`src/rtl/serial_adder_ctrl.sv`:
```
// Bit-serial add/subtract unit: one full-adder cell reused across all WIDTH
// operand bits, LSB first, with a start/done handshake and registered results.

module serial_adder_ctrl_fa (
   input  logic a,
   input  logic b,
   input  logic ci,
   output logic s,
   output logic co
);
   assign s  = a ^ b ^ ci;
   assign co = (a & b) | (a & ci) | (b & ci);
endmodule

module serial_adder_ctrl #(
   parameter int unsigned WIDTH = 8
) (
   input  logic             clk,
   input  logic             rst,
   input  logic             Start,
   input  logic             Sub,
   input  logic [WIDTH-1:0] A,
   input  logic [WIDTH-1:0] B,
   output logic             Busy,
   output logic             Done,
   output logic [WIDTH-1:0] Sum,
   output logic             Cout,
   output logic             Ovf
);
   localparam int unsigned CW = $clog2(WIDTH);
   localparam logic [CW-1:0] LAST = CW'(WIDTH - 1);

   typedef enum logic [1:0] {
      IDLE,
      RUN,
      DONE
   } state_t;

   state_t           state;
   logic [WIDTH-1:0] ra;
   logic [WIDTH-1:0] rb;
   logic [WIDTH-1:0] rs;
   logic             carry;
   logic [CW-1:0]    cnt;
   logic             cell_sum;
   logic             cell_cout;

   serial_adder_ctrl_fa u_cell (
      .a  (ra[0]),
      .b  (rb[0]),
      .ci (carry),
      .s  (cell_sum),
      .co (cell_cout)
   );

   always_ff @(posedge clk) begin
      if (rst) begin
         state <= IDLE;
         Busy  <= 1'b0;
         Done  <= 1'b0;
         Sum   <= '0;
         Cout  <= 1'b0;
         Ovf   <= 1'b0;
         ra    <= '0;
         rb    <= '0;
         rs    <= '0;
         carry <= 1'b0;
         cnt   <= '0;
      end else begin
         Done <= 1'b0;
         case (state)
            IDLE: begin
               if (Start) begin
                  // Subtraction is A + ~B + 1: invert B and seed the carry with Sub.
                  ra    <= A;
                  rb    <= B ^ {WIDTH{Sub}};
                  carry <= Sub;
                  cnt   <= '0;
                  Busy  <= 1'b1;
                  state <= RUN;
               end
            end
            RUN: begin
               rs    <= {cell_sum, rs[WIDTH-1:1]};
               ra    <= ra >> 1;
               rb    <= rb >> 1;
               carry <= cell_cout;
               if (cnt == LAST) begin
                  // carry still holds the carry into the MSB here.
                  Sum   <= {cell_sum, rs[WIDTH-1:1]};
                  Cout  <= cell_cout;
                  Ovf   <= carry ^ cell_cout;
                  cnt   <= '0;
                  Busy  <= 1'b0;
                  Done  <= 1'b1;
                  state <= DONE;
               end else begin
                  cnt <= cnt + 1'b1;
               end
            end
            DONE: begin
               state <= IDLE;
            end
            default: begin
               Busy  <= 1'b0;
               state <= IDLE;
            end
         endcase
      end
   end

endmodule

```
`config.mk`:
```
export PLATFORM = asap7
export DESIGN_NAME = serial_adder_ctrl
export DESIGN_NICKNAME = d
export VERILOG_FILES = /design/src/rtl/serial_adder_ctrl.sv
export SDC_FILE = /design/constraint.sdc
export NUM_CORES = 1
export LEC_CHECK = 0
export ABC_AREA = 1
export BUFFER_PORTS_ARGS = -buffer_cell BUFx4_ASAP7_75t_R
export CORE_ASPECT_RATIO = 0.75
export CORE_UTILIZATION = 63
export CORNER = TC
export DETAILED_ROUTE_END_ITERATION = 12
export PLACE_DENSITY_LB_ADDON = 0.08
export REMOVE_ABC_BUFFERS = 1
export SLEW_MARGIN = 20
export SYNTH_ARGS = -nofsm -noshare
export SYNTH_HDL_FRONTEND = slang
export SYNTH_SLANG_ARGS = --single-unit
```
`constraint.sdc`:
```
# times in ps, capacitances in fF
create_clock -name clk -period 473 [get_ports clk]
set_clock_uncertainty 15 [all_clocks]
set_input_delay 23.65 -clock clk [delete_from_list [all_inputs] [get_ports clk]]
set_output_delay 23.65 -clock clk [all_outputs]
set_load 1 [all_outputs]
```
# ---- After elaboration in Yosys (flattened, before gate mapping)
# Cells that the tools add are included.
dict set report word_totals {
  reg_bits 42
}
dict set report op_classes {
  addsub 1
  eq_ne 5
  muxes 16
  bitwise 11
  reduce_logical 7
}
# cell n
set op_table {}
lappend op_table {{8-bit one-hot mux with 2 select lines} 2}
lappend op_table {{8-bit two-way mux} 2}
lappend op_table {{8-bit bitwise XOR} 1}
lappend op_table {{3-bit two-way mux} 2}
lappend op_table {{3-bit one-hot mux with 2 select lines} 1}
lappend op_table {{2-bit AND reduction} 3}
lappend op_table {{1-bit two-way mux} 4}
lappend op_table {{2-bit two-way mux} 2}
lappend op_table {{2-bit != test (second input constant)} 2}
lappend op_table {{2-bit one-hot mux with 2 select lines} 1}
lappend op_table {{3-bit by 1-bit adder with 3-bit output (second input constant)} 1}
lappend op_table {{1-bit bitwise AND} 3}
lappend op_table {{3-bit == test (second input constant)} 1}
lappend op_table {{1-bit one-hot mux with 3 select lines} 1}
lappend op_table {{3-bit AND reduction} 1}
lappend op_table {{1-bit bitwise XOR} 3}
lappend op_table {{2-bit by 1-bit == test with 1-bit output (second input constant)} 1}
lappend op_table {{2-bit == test (second input constant)} 1}
lappend op_table {{2-bit logical NOT} 1}
lappend op_table {{1-bit NOT} 2}
lappend op_table {{1-bit OR} 2}
lappend op_table {{1-bit one-hot mux with 2 select lines} 1}
lappend op_table {{2-bit nonzero test} 1}
lappend op_table {{2-bit OR reduction} 1}

# ---- Depth between registers and ports, before layout
# Gate-level depths: netlist of run 1.
dict set report depth {
  depth_word 4
  ltp_mapped 6
}

# ---- Modules after synthesis
# Synthesis of run 1 repeated with hierarchy kept, for this count alone.
dict set report unflattened {
  cells_unflattened 250
  hier_area_um2 32.951
}
# module instances cells_per_inst area_each_um2 seq_area_each_um2
set modules_own_cells {}
lappend modules_own_cells {serial_adder_ctrl 1 247 32.601 11.956}
lappend modules_own_cells {serial_adder_ctrl_fa 1 3 0.350 0.000}

# ---- Worst setup path after synthesis of run 1
# OpenSTA, ideal clock, no wires.
dict set report synth_timing {
  path_type {reg2reg}
  start {register state[0]}
  end {register carry}
  setup_time_ps 20.8
  arrival_ps 193.0
  required_ps 437.2
  slack_ps 244.2
  path_stages_with_launch 7
  period_less_slack_ps 228.8
  path_cell_list {DFFHQNx1 INVx4 NAND2x2 BUFx6f NOR2x1 NOR2x1 AOI21x1}
}
dict set report synth_between {
  elab_chain_len 3
}
# element line_no
set synth_lines {}
lappend synth_lines {{from (decl)} 39} ;# state_t state;
lappend synth_lines {{from (signal assigned)} 58} ;# state <= IDLE;
lappend synth_lines {{from (signal assigned)} 80} ;# state <= RUN;
lappend synth_lines {{from (signal assigned)} 96} ;# state <= DONE;
lappend synth_lines {{2-bit by 1-bit == test with 1-bit output or 2-bit logical NOT (tied branches)} 71} ;# case (state)
lappend synth_lines {{2-bit nonzero test (no source line) or 2-bit != test (tied branches)} n/a}
lappend synth_lines {{2-bit AND reduction (no source line)} n/a}
lappend synth_lines {{to (signal assigned)} 77} ;# carry <= Sub;
lappend synth_lines {{to (signal assigned)} 87} ;# carry <= cell_cout;
lappend synth_lines {{to (decl)} 43} ;# logic carry;
# Several ways; a longest one is shown, not always the timed one.
# A chain may end at the register's enable or synchronous reset.

# ---- Final worst setup path of run 1
dict set report layout_timing {
  start {register state[1]}
  end {register ra[1]}
}
dict set report layout_between {
  elab_chain_len 3
}
# element line_no
set layout_lines {}
lappend layout_lines {{2-bit by 1-bit == test with 1-bit output or 2-bit logical NOT (tied branches)} 71}
lappend layout_lines {{2-bit nonzero test (no source line) or 2-bit != test (tied branches)} n/a}
lappend layout_lines {{2-bit AND reduction (no source line)} n/a}
lappend layout_lines {{to (signal assigned)} 85} ;# ra <= ra >> 1;
lappend layout_lines {{to (decl)} 40} ;# logic [WIDTH-1:0] ra;
# Several ways; a longest one is shown, not always the timed one.

==> reports/summary.txt, run 1 <==
fraction of the mapped netlist area in compound gates - 28.6%
Synth Cell Area - 33.3 um2
WL final - 468 um
Peak supply drop - 2.70 mV
post-synthesis adder-cell area fraction - 0.613%
CP Data Arrival Time - 309 ps
fmax - 3520 MHz
vias in the first global route - 2051
Cell Count Post-Placement - 320
synthesized area per cell - 0.129 um2
initial core utilization - 64.1%
Die W - 10.4 um
Iteration-0 DRC Markers - 36
Max Cap Violations - 0
Crit. End Element - flip-flop
top cells by area, synth - DFFHQNx1, AOI21x1, OAI21x1
Clock Latency Late Sink - 55 ps
Synth Register Bits - 41
Post-Layout Cell Count - 350
CTS resizes - 0
CTS Buf Count - 5
RSZ-0062 raised after global routing - false
clock sinks - 41
xor/xnor share of the synthesized area - 3.85%
fin util - 73.9%
routed length per placed instance - 1.34 um
Ys Warns - 1
Max Buffers Root-to-Sink - 2
router iterations before antenna repair - 2
fin crit share - 60.1%
CTS root buffer - BUFx2
Placeable Area - 52.0 um2
routability congestion estimate - 0.506
Hold Crit Class - in -> reg
Post-synth ARST share - 0%
Post-layout nets - 324
GR Util All Layers - 7.45%
GR Overflow Total - 0
Worst-Margin Slew - 202 ps
Layout fillers - 289
Crit path required time - 498 ps
worst slew margin relative to its limit - 36.8%
# DRC - 0
Routed Antenna Nets - 0
pwr/cell area - 5810 nW/um2
Antenna diodes - 0
post-layout min period - 284 ps
most common cell in the netlist - INVx1
first-pass GRT wire length - 840 um
Hold WS - 1.96 ps
outcome - complete, no violations
Max Slew Vio Count - 0
Yosys top cell area share - 35.9%
area leader, netlist - DFFHQNx1
clk slew on worst S/H paths - 37 ps
Post-CTS Setup Repair Bufs - 0
Critical Path Fanout Max - 35
Die Ht - 8.30 um
Die ar. - 86.3 um2
commonest register cell after synthesis - DFFHQNx1
num rows - 23
CTS tree - built
I/O Buffers - 31
I/O pin count - 32
Layout Area Growth over Synthesis - 15.3%
DR vias/cell - 5.99
critical path startpoint category - flip-flop
Crit Path Class - reg -> reg
simple-gate portion of the synthesized area - 19.1%
Lkg Pwr - 0.0309 uW
Hold-fix buffers, CTS - 19
post-synth cell types - 21
most instantiated cells after synthesis - INVx1, DFFHQNx1, AOI21x1
sequential element share of the synthesized area - 35.9%
via count - 2098
Final Hold Viols - 0
CTS H-tree lvls - 2
largest net degree at the start of global routing - 36
share of cells above drive strength 1 - 27.6%
DP HPWL - 334 um
largest family of logic cells by synthesized area - compound AO/OA/AOI/OAI gates
Final setup viols - 0
cell count after synthesis - 258
setup_tns - 0 ps
cell families (layout without fill, tap and decap cells):
| family | count (synthesis) | count (layout) |
|---|---|---|
| AOI/OAI and AO/OA | 84 | 84 |
| xor gates and xnor gates | 8 | 8 |
| adders and majority gates | 1 | 1 |
| buffers and inverters | 64 | 110 |
| DFF | 41 | 41 |
| and+or+nand+nor | 60 | 60 |
worst max-delay path, stage by stage, from the launching register on:
cell      delay, ps
DFFHQNx1         76
INVx2            20
NOR2x2           91
NAND2x1          20
AND2x2           28
AOI21x1          11
worst paths after layout:
path	to	startpoint	cells past startpoint	slack, ps
setup / recovery	ra[1]	state[1]	5	189
hold / removal	Sum[0]	rst	3	2
setup reg to reg	ra[1]	state[1]	5	189
hold reg to reg	rs[2]	rs[3]	1	37
through the flow:
stage / cell area, um2 / setup slack [ps] / power [uW]
detailed placement: 36.1 / 197 / 169
global route: 38.4 / 182 / 230
floorplan: 31.5 / 140 / 159
global placement: 36.1 / 201 / 169
CTS: 38.2 / 191 / 224
finish: 38.4 / 189 / 223
power breakdown:
group | internal, uW | switching, uW
clock network | 21.4 | 34.6
registers | 110 | 4.83
logic | 21.4 | 30.7
final cells by class:
class / instances / area [um2] / share of cell area [%]
Timing Repair Buffer: 54 / 4.86 / 12.6
Inverter: 48 / 2.17 / 5.65
Multi-Input combinational cell: 153 / 17.4 / 45.2
Tap cell: 46 / 1.34 / 3.49
Clock inverter: 2 / 0.146 / 0.380
Clock buffer: 6 / 0.569 / 1.48
Sequential cell: 41 / 12.0 / 31.1
state kept, by name, summed over array words and instances (netlist names):
| name | cells |
|---|---|
| Busy | 1 |
| Cout | 1 |
| Done | 1 |
| Ovf | 1 |
| Sum | 8 |
| carry | 1 |
| cnt | 3 |
| ra | 8 |
| rb | 8 |
| rs | 7 |
| state | 2 |
per-layer routing:
layer  wire, um  vias up  GRT usage [%]
M3          217       70           14.3
M6            0        0              0
M2          199     1109           16.6
M7            0        -              0
M1            -      892              -
M4           28       27           2.69
M5           22        0           2.91
placed cells by master, fill, tap and decap left out, drive strengths merged:
cell    count
AND2        7
AO21        9
AOI21      38
BUF        60
DFFHQN     41
FA          1
INV        50
NAND2      28
NAND3      11
NOR2       13
NOR3        1
OA21        1
OAI21      36
XOR2        8
(Power assumes the default switching activity.)
==> run 2, diff against run 1 <==
--- a/config.mk
+++ b/config.mk
@@ -5,10 +5,10 @@
 export SDC_FILE = /design/constraint.sdc
 export NUM_CORES = 1
 export LEC_CHECK = 0
-export ABC_AREA = 1
+export ABC_AREA = 0
 export BUFFER_PORTS_ARGS = -buffer_cell BUFx4_ASAP7_75t_R
 export CORE_ASPECT_RATIO = 0.75
-export CORE_UTILIZATION = 63
+export CORE_UTILIZATION = 51
 export CORNER = TC
 export DETAILED_ROUTE_END_ITERATION = 12
 export PLACE_DENSITY_LB_ADDON = 0.08
==> constraint.sdc (replaced) <==
# times in ps, capacitances in fF
create_clock -name clk -period 254 [get_ports clk]
set_clock_uncertainty 15 [all_clocks]
set_input_delay 12.7 -clock clk [delete_from_list [all_inputs] [get_ports clk]]
set_output_delay 12.7 -clock clk [all_outputs]
set_load 1 [all_outputs]
==> reports/summary.txt, run 2 <==
outcome - complete, no violations
Post-layout nets - 273
routed length per placed instance - 1.63 um
Final Hold Viols - 0
clk slew on worst S/H paths - 38 ps
most frequent cells in the layout - DFFHQNx1, INVx1, BUFx4
crit-path max cell delay - 65 ps
R2R depth - 4
Clock Latency Late Sink - 53 ps
vias in the first global route - 1850
Post-Place Setup Slack - -5.40 ps
RSZ-0062 raised after global routing - true
top cells by area, synth - DFFHQNx1, OA211x2, NAND2x1
Die W - 10.5 um
Max Cap Violations - 0
final worst slack - 2.27 ps
Crit path required time - 281 ps
Iteration-0 DRC Markers - 32
DR vias/cell - 6.35
via count - 1898
fin crit share - 99.1%
M4 wire len - 46 um
Critical path buffers and inverters - 0
Cell Int Power - 303 uW
Cell Area, Placed - 31.4 um2
Setup crit start - cnt[2]
Reg area - 12.0 um2
I/O pin count - 32
CP delay by family, top - simple AND/OR/NAND/NOR gates
commonest non-fill, non-tap cell in the layout - DFFHQNx1
Synth Cell Area - 27.3 um2
ordered cell list for the critical path - OR3x1 -> OR3x4 -> NAND2x1 -> OA211x2
Yosys top cell area share - 43.8%
Critical Path Fanout Max - 11
Post-synth ARST share - 0%
post-synth cell types - 23
sequential power share - 52.3%
clock sinks - 41
GR Overflow Total - 0
router iterations before antenna repair - 2
M3 Routed Length - 220 um
CP Depth - 4
Antenna diodes - 0
sequential element share of the synthesized area - 43.8%
fin util - 64.9%
CTS tree - built
pwr/cell area - 11900 nW/um2
routability congestion estimate - 0.535
Die ar. - 87.1 um2
Worst-Margin Slew - 122 ps
GR Util All Layers - 7.09%
Final setup viols - 0
combinational share of power - 18.5%
most common cell in the netlist - DFFHQNx1
cell count after synthesis - 198
Clk pwr share - 29.2%
fmax - 3970 MHz
post-layout min period - 252 ps
slowest CP cell - OR3x4
CTS Buf Count - 5
Routed Antenna Nets - 0
num rows - 23
Layout fillers - 257
CTS root buffer - BUFx2
CTS H-tree lvls - 2
critical path startpoint category - flip-flop
Critical R2R Launch - cnt[2]
multi-input logic area - 12.9 um2
Critical Path Sink - Sum[6]
Crit. End Element - flip-flop
commonest register cell after synthesis - DFFHQNx1
Lkg Pwr - 0.0296 uW
DP HPWL - 331 um
largest registers - Sum: 8 flops, ra: 8 flops, rb: 8 flops
CP Data Arrival Time - 279 ps
share of cells above drive strength 1 - 43.9%
Crit Path Class - reg -> reg
largest net degree at the start of global routing - 23
I/O Buffers - 31
Sw Share - 25.1%
worst slew margin relative to its limit - 61.8%
Hold Crit Class - in -> reg
reg-to-reg slack, setup - 2 ps
# DRC - 0
Peak supply drop - 5.40 mV
Placeable Area - 52.3 um2
first-pass GRT wire length - 795 um
r2r endpoint - Sum[6]
Die Ht - 8.34 um
post-route cell area - 33.9 um2
Layout Area Growth over Synthesis - 24.2%
initial core utilization - 52.2%
P_sw - 102 uW
area leader, netlist - DFFHQNx1
synthesized area per cell - 0.138 um2
Ys Warns - 1
M2 WL - 197 um
Synth Register Bits - 41
Max Slew Vio Count - 0
most instantiated cells after synthesis - DFFHQNx1, INVx1, OA211x2
Max Buffers Root-to-Sink - 2
WL final - 486 um
-- run 2: logic make-up (layout without fill, tap and decap cells) --
kind of cell	Yosys count	after routing	synth area share (%)
compound gates	65	65	29.1
buf+inv	46	100	9.50
flops	41	41	43.8
simple gates	36	37	11.6
xor+xnor	9	9	5.28
fa+ha+maj	1	1	0.747
-- run 2: worst min path at each step --
stage | from | end | slack (ps) | cells past startpoint
after floorplan | rst | cnt[1] | -8 | 1
after global placement | rb[6] | rb[6] | 37 | 1
after detailed placement | rb[6] | rb[6] | 38 | 1
after CTS | B[7] | rb[7] | 4 | 4
after global routing | B[7] | rb[7] | 1 | 4
final | B[7] | rb[7] | 5 | 4
-- run 2: worst register-to-register path, stage by stage (launching register included) --
cell	delay (ps)
DFFHQNx1	64
OR3x1	44
OR3x4	65
NAND2x1	23
OA211x2	29
-- run 2: cell type report --
class,count,area share [%]
multi-input cells,112,38.0
flip-flops and latches,41,35.2
repair buffers,61,16.3
inverters,31,4.00
well taps,46,3.95
clock buffers,8,2.49
-- run 2: metrics by stage --
stage | power, uW | std cells | setup TNS [ps] | hold slack, ps
floorplan | 268 | 183 | -104 | -7.59
global placement | 288 | 269 | 0 | 36.8
detailed placement | 289 | 269 | -32.3 | 37.7
CTS | 405 | 296 | 0 | 3.59
global route | 415 | 299 | -1.82 | 1.30
finish | 405 | 299 | 0 | 4.63
-- run 2: timing repair --
action                                  4_1_cts  5_1_grt
setup buffers                                 0        3
gates cloned                                  1        0
hold buffers                                 18        0
endpoints found under the setup margin       10        7
hold endpoints to repair                     19        0
resized for setup                             1        0
pin swaps                                     1        0
-- run 2: routing by layer --
layer / share of wire (%) / track usage (%) / vias to the layer above
M1: - / - / 781
M2: 41 / 15.6 / 992
M3: 45 / 13.9 / 100
M4: 9.5 / 2.76 / 25
M5: 4.3 / 2.35 / 0
M6: 0 / 0 / 0
M7: 0 / 0 / -
-- run 2: power by group through the flow --
stage          registers (uW)  logic [uW]  clock network, uW
2_1_floorplan             220        48.3                  0
3_3_place_gp              220        68.0                  0
3_5_place_dp              220        68.9                  0
4_1_cts                   212        73.9                119
5_1_grt                   213        78.5                124
6_report                  212        74.9                118
